===== config.mk =====
export PLATFORM = ihp-sg13g2
export DESIGN_NAME = jk_reg_bank
export DESIGN_NICKNAME = d
export VERILOG_FILES = /design/src/rtl/jk_reg_bank.sv
export SDC_FILE = /design/constraint.sdc
export NUM_CORES = 1
export LEC_CHECK = 0
export ABC_AREA = 0
export BUFFER_PORTS_ARGS = -buffer_cell sg13g2_buf_2
export CORE_ASPECT_RATIO = 1.75
export CORE_MARGIN = 24
export CORE_UTILIZATION = 23
export DETAILED_ROUTE_END_ITERATION = 7
export SLEW_MARGIN = 20
export SYNTH_ARGS = -nofsm -noshare
export SYNTH_HDL_FRONTEND = slang
export SYNTH_SLANG_ARGS = --single-unit

===== constraint.sdc =====
create_clock -name clk -period 2.8 [get_ports clk]
set_input_delay 0.42 -clock clk [delete_from_list [all_inputs] [get_ports clk]]
set_output_delay 0.42 -clock clk [all_outputs]
set_load 0.005 [all_outputs]

===== src/rtl/jk_reg_bank.sv =====
// Bank of WIDTH JK bit-cells with clear/preset, per-bit JK mode and a binary counter mode.
// Optional macro JK_CNT_DOWN_EN adds input dn for down-counting in counter mode.
module jk_reg_bank #(
  parameter int               WIDTH   = 8,
  parameter logic [WIDTH-1:0] RST_VAL = '0
) (
  input  logic             clk,
  input  logic             rst_n,
  input  logic             clr,
  input  logic             preset,
  input  logic             en,
  input  logic             mode,
`ifdef JK_CNT_DOWN_EN
  input  logic             dn,
`endif
  input  logic [WIDTH-1:0] j,
  input  logic [WIDTH-1:0] k,
  output logic [WIDTH-1:0] q,
  output logic [WIDTH-1:0] qbar,
  output logic             tc,
  output logic             chg
);

  logic [WIDTH-1:0] q_q, q_d;
  logic [WIDTH-1:0] qbar_q;
  logic             chg_q;
  logic [WIDTH-1:0] tgl;
  logic             cnt_dn;

`ifdef JK_CNT_DOWN_EN
  assign cnt_dn = dn;
`else
  assign cnt_dn = 1'b0;
`endif

  // Ripple toggle condition: bit i flips when all lower bits are ones (up) or zeros (down).
  always_comb begin
    logic run;
    run = 1'b1;
    tgl = '0;
    for (int i = 0; i < WIDTH; i++) begin
      tgl[i] = run;
      run    = run & (cnt_dn ? ~q_q[i] : q_q[i]);
    end
  end

  always_comb begin
    q_d = q_q;
    if (clr)         q_d = '0;
    else if (preset) q_d = '1;
    else if (!en)    q_d = q_q;
    else if (mode)   q_d = q_q ^ tgl;
    else             q_d = (j & ~q_q) | (~k & q_q);
  end

  always_ff @(posedge clk) begin
    if (!rst_n) begin
      q_q    <= RST_VAL;
      qbar_q <= ~RST_VAL;
      chg_q  <= 1'b0;
    end else begin
      q_q    <= q_d;
      qbar_q <= ~q_d;
      chg_q  <= (q_d != q_q);
    end
  end

  assign q    = q_q;
  assign qbar = qbar_q;
  assign chg  = chg_q;
  assign tc   = mode & en & (cnt_dn ? (q_q == '0) : (q_q == '1));

endmodule


==> flow_metrics.py, run 1 <==
metrics = {
    "cells_and_area": {
        "nNetsFinal": 243,
        "antennaDiodeCount": 0,
        "drive_above_1_share_pct": 21.62,
        "syn_to_final_growth_pct": 23.15,
    },
    "cts": {
        "cts_tree": "done",
        "cts-buffers-inserted": 5,
        "cts_resized": 0,
        "hold_buffers": 0,
        "cts.sinks": 17,
        "clkTransAtPathRegs_ns": 0.04,
        "clock-root-buffer": "buf_4",
        "cts_max_level": 2,
        "cts_setup_buffers": 0,
        "clockBufferDepth": 2,
        "clk_latency_ns": 0.19,
    },
    "route": {
        "firstDrtPassIters": 4,
        "wl_metal2_um": 3428,
        "ant_nets": 0,
        "routed.top_layer": "Metal4",
        "vias_per_cell": 5.644,
        "drt_iter0_drc": 92,
        "drc_errors": 0,
        "wl_metal3_um": 1982,
        "wire_per_inst_um": 26.13,
        "via_count": 1253,
        "route.metal4.wl_um": 390,
        "drt-total-wl_um": 5800,
    },
    "worst_setup_path": {
        "rrSetupSlack_ns": 1.40,
        "path_max_fanout": 8,
        "r2r-end": "qbar[7]",
        "critPathCaptureType": "output pin",
        "reg2reg_from": "q[3]",
        "crit_type": "input pin to output pin",
        "arrival_ns": 1.29,
        "critPathRequiredTime_ns": 2.38,
        "reg2reg_depth": 6,
        "start_kind": "input pin",
    },
    "outcome": {
        "status": "finished, final reports clean",
    },
    "hold_path": {
        "worstHoldStart": "rst_n",
        "whs_endpoint": "chg",
        "holdPathStages": 3,
        "hp-class": "input pin to register",
    },
    "power_and_ir_drop": {
        "peakVddDrop_mv": 0.4425,
        "leakage_nw": 409.8,
        "p_per_area_nw_per_um2": 199.4,
    },
    "floorplan": {
        "ios": 40,
        "dieArea_um2": 21950,
        "nWellTaps": 0,
        "start_util_pct": 24.24,
        "rows": 33,
        "die-height_um": 178.8,
        "die_x_um": 122.8,
        "core_um2": 9281,
    },
    "place": {
        "dp_hpwl_um": 4946,
        "gp_congestion": 0.4807,
        "portBuffers": 39,
    },
    "sta": {
        "finalCritPeriodShare_pct": 61.12,
        "hold_viol": 0,
        "fmax_mhz": 584.3,
        "fin_crit_ns": 1.711,
        "finalSetupViolCount": 0,
        "fanout_violations": 0,
        "drv_slew": 0,
        "tns_ns": 0,
        "rsz0062_at_grt": "false",
        "tightest_slew_ns": 0.2346,
        "hold_slack_ns": 0.3963,
        "clock_skew_ns": 0.004198,
        "maxSlewHeadroom_pct": 90.65,
    },
    "logic_synthesis": {
        "synthFlopType": "dfrbpq_1",
        "yosysWarnings": 1,
        "avgSynthCellArea_um2": 14.61,
        "syn_inst": 154,
        "synth_cell_types": 31,
        "synth_area_leaders": "dfrbpq_1 37%, o21ai_1 5.2%, a221oi_1 5.2%",
        "synth_area_leader_cell": "dfrbpq_1",
        "yosysSeqAreaShare_pct": 37.02,
        "syn_area_um2": 2250,
        "netlist.area_leader.share_pct": 37.02,
        "ys_seq_elements": 17,
    },
    "global_routing": {
        "globalRouteOverflowTotal": 0,
        "antenna_found_initial": 0,
        "grt_pass1_wl_um": 8892,
        "grt_max_degree": 9,
        "grt_usage_pct": 3.793,
        "grt_pass1_vias": 1265,
    },
    "run": {
        "cap_violations": 0,
    },
}
## state kept, by name (all words and copies together), names as in the netlist
name,count
chg,1
q,8
qbar,8
## cell usage after synthesis, types with 2 or more instances
| master | n |
|---|---|
| and2_1 | 7 |
| nor2b_1 | 10 |
| nand3_1 | 3 |
| buf_2 | 2 |
| or2_1 | 4 |
| nor2_1 | 11 |
| nor3_1 | 3 |
| a21oi_1 | 12 |
| a21o_1 | 6 |
| o21ai_1 | 13 |
| and4_2 | 2 |
| inv_1 | 11 |
| mux2_1 | 6 |
| a22oi_1 | 2 |
| nand2_1 | 10 |
| dfrbpq_1 | 17 |
| nand2b_1 | 8 |
| a221oi_1 | 8 |
| and3_1 | 3 |
| buf_8 | 3 |
| buf_4 | 3 |
## through the flow
step / setup slack [ns] / utilization (%) / std cells / cell area, um2 / total power, mW
final: 1.089 / 29.85 / 222 / 2771 / 0.5524
after global routing: 1.006 / 29.85 / 222 / 2771 / 0.5826
after CTS: 1.077 / 29.85 / 222 / 2771 / 0.5594
after detailed placement: 0.9642 / 28.90 / 214 / 2682 / 0.4283
after global placement: 0.9652 / 28.90 / 214 / 2682 / 0.4272
after floorplan: 1.451 / - / 170 / 2366 / 0.3955
## power breakdown
group	internal [mW]	total, mW	switching, mW
clock network	0.0687	0.128	0.0590
logic	0.0414	0.0872	0.0458
registers	0.331	0.337	0.00612
total	0.441	0.552	0.111
## per-layer routing
layer | global-route usage (%) | up-vias
Metal3 | 4.496 | 48
Metal2 | 11.68 | 541
Metal5 | 0 | -
Metal4 | 0 | 0
Metal1 | - | 664
## layout make-up
class | instances | area (um2)
fillers | 670 | 6510
multi-input cells | 117 | 1217
flip-flops and latches | 17 | 832.8
repair buffers | 52 | 448.2
tie cells | 17 | 123.4
clock buffers | 5 | 72.58
inverters | 11 | 59.88
clock inverters | 3 | 16.33
## kinds of logic after synthesis
family                 count (synthesis)  synth area share, %
AO/OA/AOI/OAI                         41                19.59
flip-flops                            17                37.02
multiplexers                           7                5.726
buffers and inverters                 19                8.549
XOR/XNOR                               2                1.290
AND/OR/NAND/NOR                       67                27.50
other                                  1               0.3226
## how the worst max path moves through the flow
stage | startpoint | slack, ns | endpoint | cells past startpoint
after floorplan | mode | 1.45 | chg | 8
after global placement | en | 0.97 | chg | 9
after detailed placement | en | 0.96 | chg | 9
after CTS | mode | 1.08 | tc | 6
after global routing | mode | 1.01 | tc | 6
final | mode | 1.09 | tc | 6
## layout by cell type, fill, tap and decap left out
| master | instances |
|---|---|
| xor2_1 | 1 |
| a22oi_1 | 2 |
| o21ai_1 | 13 |
| a21o_1 | 6 |
| nor2_1 | 11 |
| nand2b_1 | 8 |
| and2_1 | 7 |
| dfrbpq_1 | 17 |
| a21oi_1 | 12 |
| and3_1 | 3 |
| or4_1 | 1 |
| nor3_1 | 3 |
| tiehi | 17 |
| a221oi_1 | 8 |
| buf_4 | 5 |
| and4_1 | 1 |
| inv_1 | 14 |
| buf_2 | 39 |
| xnor2_1 | 1 |
| buf_1 | 13 |
| and4_2 | 2 |
| nor2b_1 | 10 |
| nor2b_2 | 1 |
| nand3b_1 | 1 |
| mux2_1 | 6 |
| or3_1 | 1 |
| nand3_1 | 3 |
| nand4_1 | 1 |
| mux2_2 | 1 |
| nand2_1 | 10 |
| or2_1 | 4 |
## critical path: stages
cell and delay (ns):
buf_2 0.08, buf_1 0.16, buf_1 0.19, and2_1 0.19, and3_1 0.16, buf_2 0.08
(Power assumes the default switching activity.)
==> inputs of run 2 (changes only) <==
Clock period 2.8 ns to 1.7 ns, I/O delays scaled along.
==> flow_metrics.py, run 2 (synthesis results as in run 1) <==
metrics = {
    "outcome": {
        "status": "finished, final reports clean",
    },
    "power_and_ir_drop": {
        "seq_power_share_pct": 60.6,
        "p_int_mw": 0.7272,
        "p_clk_share_pct": 23.3,
        "p_switching_mw": 0.1856,
        "total_power_mw": 0.9133,
        "switching_share_pct": 20.33,
        "p_per_area_nw_per_um2": 328.6,
        "peakVddDrop_mv": 4.514,
        "leakage_nw": 410.0,
        "comb_power_share_pct": 16.0,
    },
    "cts": {
        "cts_max_level": 2,
        "cts_resized": 0,
        "clk_latency_ns": 0.19,
        "hold_buffers": 0,
        "cts_tree": "done",
        "clkTransAtPathRegs_ns": 0.04,
        "clockBufferDepth": 2,
        "clock-root-buffer": "buf_4",
        "cts_setup_buffers": 0,
        "cts-buffers-inserted": 5,
        "cts.sinks": 17,
    },
    "worst_setup_path": {
        "arrival_ns": 1.13,
        "path_max_fanout": 5,
        "cp_slowest_cell": "and4_2",
        "crit_type": "register to output pin",
        "critPathRequiredTime_ns": 1.44,
        "critPathCaptureType": "output pin",
        "max_stage_delay_ns": 0.25,
        "cp_common_cell": "and4_2",
        "path_buf_inv": 1,
        "cp_cell_sequence": "and4_2 -> and4_2 -> and3_1 -> buf_2",
        "crit_family": "simple AND/OR/NAND/NOR gates",
        "start_kind": "register",
    },
    "place": {
        "gp_congestion": 0.4821,
        "dp_hpwl_um": 4924,
        "place_inst": 215,
        "portBuffers": 39,
        "placed_area_um2": 2691,
    },
    "sta": {
        "fanout_violations": 0,
        "hold_viol": 0,
        "tightest_slew_ns": 0.2663,
        "rsz0062_at_grt": "false",
        "fmax_mhz": 721.5,
        "maxSlewHeadroom_pct": 89.38,
        "drv_slew": 0,
        "tns_ns": 0,
        "fin_crit_ns": 1.386,
        "clock_skew_ns": 0.003588,
        "finalSetupViolCount": 0,
        "finalCritPeriodShare_pct": 81.53,
    },
    "cells_and_area": {
        "layout.cells.non_filler": 223,
        "fill_cells": 676,
        "stdcell_area_um2": 2780,
        "final_cell_mix": "40 x buf_2, 17 x dfrbpq_1, 17 x tiehi, 14 x inv_1",
        "layout_commonest_cell": "buf_2",
        "nNetsFinal": 244,
        "antennaDiodeCount": 0,
        "syn_to_final_growth_pct": 23.55,
        "drive_above_1_share_pct": 21.97,
    },
    "global_routing": {
        "grt_pass1_wl_um": 8611,
        "grt_pass1_vias": 1217,
        "grt_max_degree": 9,
        "grt_usage_pct": 3.715,
        "globalRouteOverflowTotal": 0,
        "antenna_found_initial": 0,
    },
    "route": {
        "drc_errors": 0,
        "ant_nets": 0,
        "firstDrtPassIters": 4,
        "drt-total-wl_um": 5877,
        "wire_per_inst_um": 26.35,
        "via_count": 1273,
        "vias_per_cell": 5.709,
        "drt_iter0_drc": 100,
    },
    "floorplan": {
        "core_um2": 9281,
        "start_util_pct": 24.24,
        "die-height_um": 178.8,
        "ios": 40,
        "dieArea_um2": 21950,
        "rows": 33,
        "die_x_um": 122.8,
        "nWellTaps": 0,
    },
    "hold_path": {
        "hp-class": "input pin to register",
    },
    "run": {
        "cap_violations": 0,
    },
}
-- run 2: changes by cell type in the layout (fill, tap and decap cells not counted), sizes merged --
cell	before	now
buf	57	58
-- run 2: path summary, 6_finish.rpt --
check,from,end,slack (ns),cells past startpoint
setup / recovery,q[3],tc,0.31,4
hold / removal,rst_n,chg,0.23,3
setup reg to reg,q[0],chg,0.42,7
hold reg to reg,q[4],q[4],0.49,2
-- run 2: area by class of cell --
| type | instances | area (um2) | area share, % |
|---|---|---|---|
| Tie cell | 17 | 123.4 | 4.439 |
| Clock inverter | 3 | 16.33 | 0.5875 |
| Clock buffer | 5 | 72.58 | 2.611 |
| Timing Repair Buffer | 53 | 457.2 | 16.45 |
| Multi-Input combinational cell | 117 | 1217 | 43.80 |
| Inverter | 11 | 59.88 | 2.154 |
| Sequential cell | 17 | 832.8 | 29.96 |
-- run 2: worst min-delay path, stage by stage --
cell	delay (ns)
buf_2	0.06
inv_1	0.04
a21oi_1	0.03
-- run 2: per-layer routing --
metal	GRT usage (%)	wire length, um
Metal4	0	179
Metal3	4.527	2064
Metal2	11.27	3633
Metal5	0	0
-- run 2: power by group through the flow --
stage / registers, mW / logic (mW) / clock network (mW)
after global placement: 0.559 / 0.146 / 0
after CTS: 0.554 / 0.147 / 0.224
after detailed placement: 0.559 / 0.146 / 0
final: 0.554 / 0.147 / 0.213
after global routing: 0.555 / 0.162 / 0.243
after floorplan: 0.562 / 0.0898 / 0
-- run 2: metrics by stage --
step | util (%) | hold slack [ns] | worst slack [ns]
2_1_floorplan | - | 0.3463 | 0.4910
3_3_place_gp | 28.99 | 0.4250 | 0.3119
3_5_place_dp | 28.99 | 0.4265 | 0.2832
4_1_cts | 29.95 | 0.2218 | 0.2964
5_1_grt | 29.95 | 0.2247 | 0.2318
6_report | 29.95 | 0.2319 | 0.3139
==> inputs of run 3 (changes only) <==
Clock period 1.7 ns to 1.27 ns, I/O delays scaled along.
==> flow_metrics.py, run 3 (synthesis results as in run 1) <==
metrics = {
    "power_and_ir_drop": {
        "comb_power_share_pct": 17.0,
        "p_clk_share_pct": 23.2,
        "seq_power_share_pct": 59.8,
        "p_per_area_nw_per_um2": 423.1,
        "total_power_mw": 1.244,
        "p_int_mw": 0.9896,
        "leakage_nw": 402.3,
        "switching_share_pct": 20.43,
        "peakVddDrop_mv": 6.243,
        "p_switching_mw": 0.2542,
    },
    "cells_and_area": {
        "syn_to_final_growth_pct": 30.73,
        "multi_input_area_um2": 1221,
        "layout_commonest_cell": "buf_2",
        "final_cell_mix": "47 x buf_2, 17 x tiehi, 16 x buf_1, 14 x inv_1, 14 x dfrbpq_1",
        "nNetsFinal": 258,
        "antennaDiodeCount": 0,
        "seqCellArea_um2": 838.3,
        "drive_above_1_share_pct": 27.00,
        "fill_cells": 667,
        "stdcell_area_um2": 2941,
    },
    "cts": {
        "clk_latency_ns": 0.19,
        "clock-root-buffer": "buf_4",
        "cts_tree": "done",
        "cts_max_level": 2,
        "clockBufferDepth": 2,
        "cts-buffers-inserted": 5,
        "hold_buffers": 0,
        "cts.sinks": 17,
        "clkTransAtPathRegs_ns": 0.04,
    },
    "route": {
        "via_count": 1305,
        "wire_per_inst_um": 25.16,
        "vias_per_cell": 5.506,
        "drt-total-wl_um": 5964,
        "drt_iter0_drc": 144,
        "ant_nets": 0,
        "drc_errors": 0,
        "firstDrtPassIters": 4,
    },
    "sta": {
        "rsz0062_at_grt": "true",
        "tightest_slew_ns": 0.2372,
        "drv_slew": 0,
        "finalSetupViolCount": 0,
        "maxSlewHeadroom_pct": 90.54,
        "fanout_violations": 0,
        "fin_ws_ns": 0.05613,
        "fmax_mhz": 823.8,
        "fin_crit_ns": 1.214,
        "hold_viol": 0,
        "clock_skew_ns": 0.005484,
        "finalCritPeriodShare_pct": 95.58,
    },
    "worst_setup_path": {
        "cp_cell_sequence": "and4_2 -> and4_2 -> and3_1 -> buf_2",
        "path_buf_inv": 1,
        "path_max_fanout": 4,
        "critPathRequiredTime_ns": 1.08,
        "cp_common_cell": "and4_2",
        "crit_type": "register to output pin",
        "cp_slowest_cell": "dfrbpq_2",
        "crit_family": "simple AND/OR/NAND/NOR gates",
        "max_stage_delay_ns": 0.21,
        "start_kind": "register",
        "critPathCaptureType": "output pin",
        "arrival_ns": 1.02,
    },
    "floorplan": {
        "ios": 40,
        "start_util_pct": 24.24,
        "die-height_um": 178.8,
        "core_um2": 9281,
        "nWellTaps": 0,
        "dieArea_um2": 21950,
        "rows": 33,
        "die_x_um": 122.8,
    },
    "place": {
        "placed_area_um2": 2820,
        "gp_congestion": 0.4826,
        "dp_hpwl_um": 5063,
        "dp_slack_ns": 0.008116,
        "portBuffers": 39,
    },
    "global_routing": {
        "antenna_found_initial": 0,
        "globalRouteOverflowTotal": 0,
        "grt_usage_pct": 3.880,
        "grt_pass1_vias": 1309,
        "grt_max_degree": 9,
        "grt_pass1_wl_um": 9064,
    },
    "run": {
        "cap_violations": 0,
    },
    "hold_path": {
        "hp-class": "input pin to register",
    },
    "outcome": {
        "status": "finished, final reports clean",
    },
}
[run 3: cell count changes in the layout (fill, tap and decap cells not counted), sizes merged]
| cell | delta |
|---|---|
| buf | +14 |
[run 3: what timing repair did]
action | 4_1_cts | 5_1_grt
endpoints found under the setup margin | 0 | 3
gates resized for setup | 0 | 7
hold endpoints to repair | 0 | 0
setup buffers | 0 | 1
[run 3: area by class of cell]
class                      instances  area share, %
clock buffer                       5          2.468
clock inverter                     3         0.5552
inverter                          11          2.036
multi-input combinational        117          41.52
sequential                        17          28.50
tie                               17          4.195
timing repair buffer              67          20.73
[run 3: power by group through the flow]
stage / clock, mW / combinational (mW) / sequential [mW]
4_1_cts: 0.296 / 0.210 / 0.743
6_report: 0.288 / 0.212 / 0.744
3_5_place_dp: 0 / 0.209 / 0.750
3_3_place_gp: 0 / 0.208 / 0.750
5_1_grt: 0.316 / 0.237 / 0.746
2_1_floorplan: 0 / 0.120 / 0.752
[run 3: path summary, 6_finish.rpt]
path | from | to | slack, ns | depth (start not counted)
hold reg to reg | q[4] | q[4] | 0.49 | 2
hold / removal | rst_n | chg | 0.16 | 3
setup / recovery | q[0] | tc | 0.06 | 4
setup reg to reg | q[0] | chg | 0.08 | 8
[run 3: per-layer routing]
metal | vias up | routed length [um] | GRT usage, %
Metal1 | 698 | - | -
Metal2 | 558 | 3554 | 12.13
Metal3 | 49 | 2023 | 4.464
Metal4 | 0 | 386 | 0
Metal5 | - | 0 | 0
[run 3: through the flow]
stage | cells | util [%] | hold WS (ns) | setup TNS [ns]
final | 237 | 31.69 | 0.1636 | 0
after global routing | 237 | 31.69 | 0.1668 | -0.01187
after CTS | 236 | 31.34 | 0.1593 | 0
after floorplan | 170 | - | 0.2818 | 0
after detailed placement | 228 | 30.38 | 0.3645 | 0
after global placement | 228 | 30.38 | 0.3610 | 0
[run 3: worst min-delay path, cell delays in order]
cell and delay, ns:
buf_2 0.06, inv_1 0.04, a21oi_1 0.03
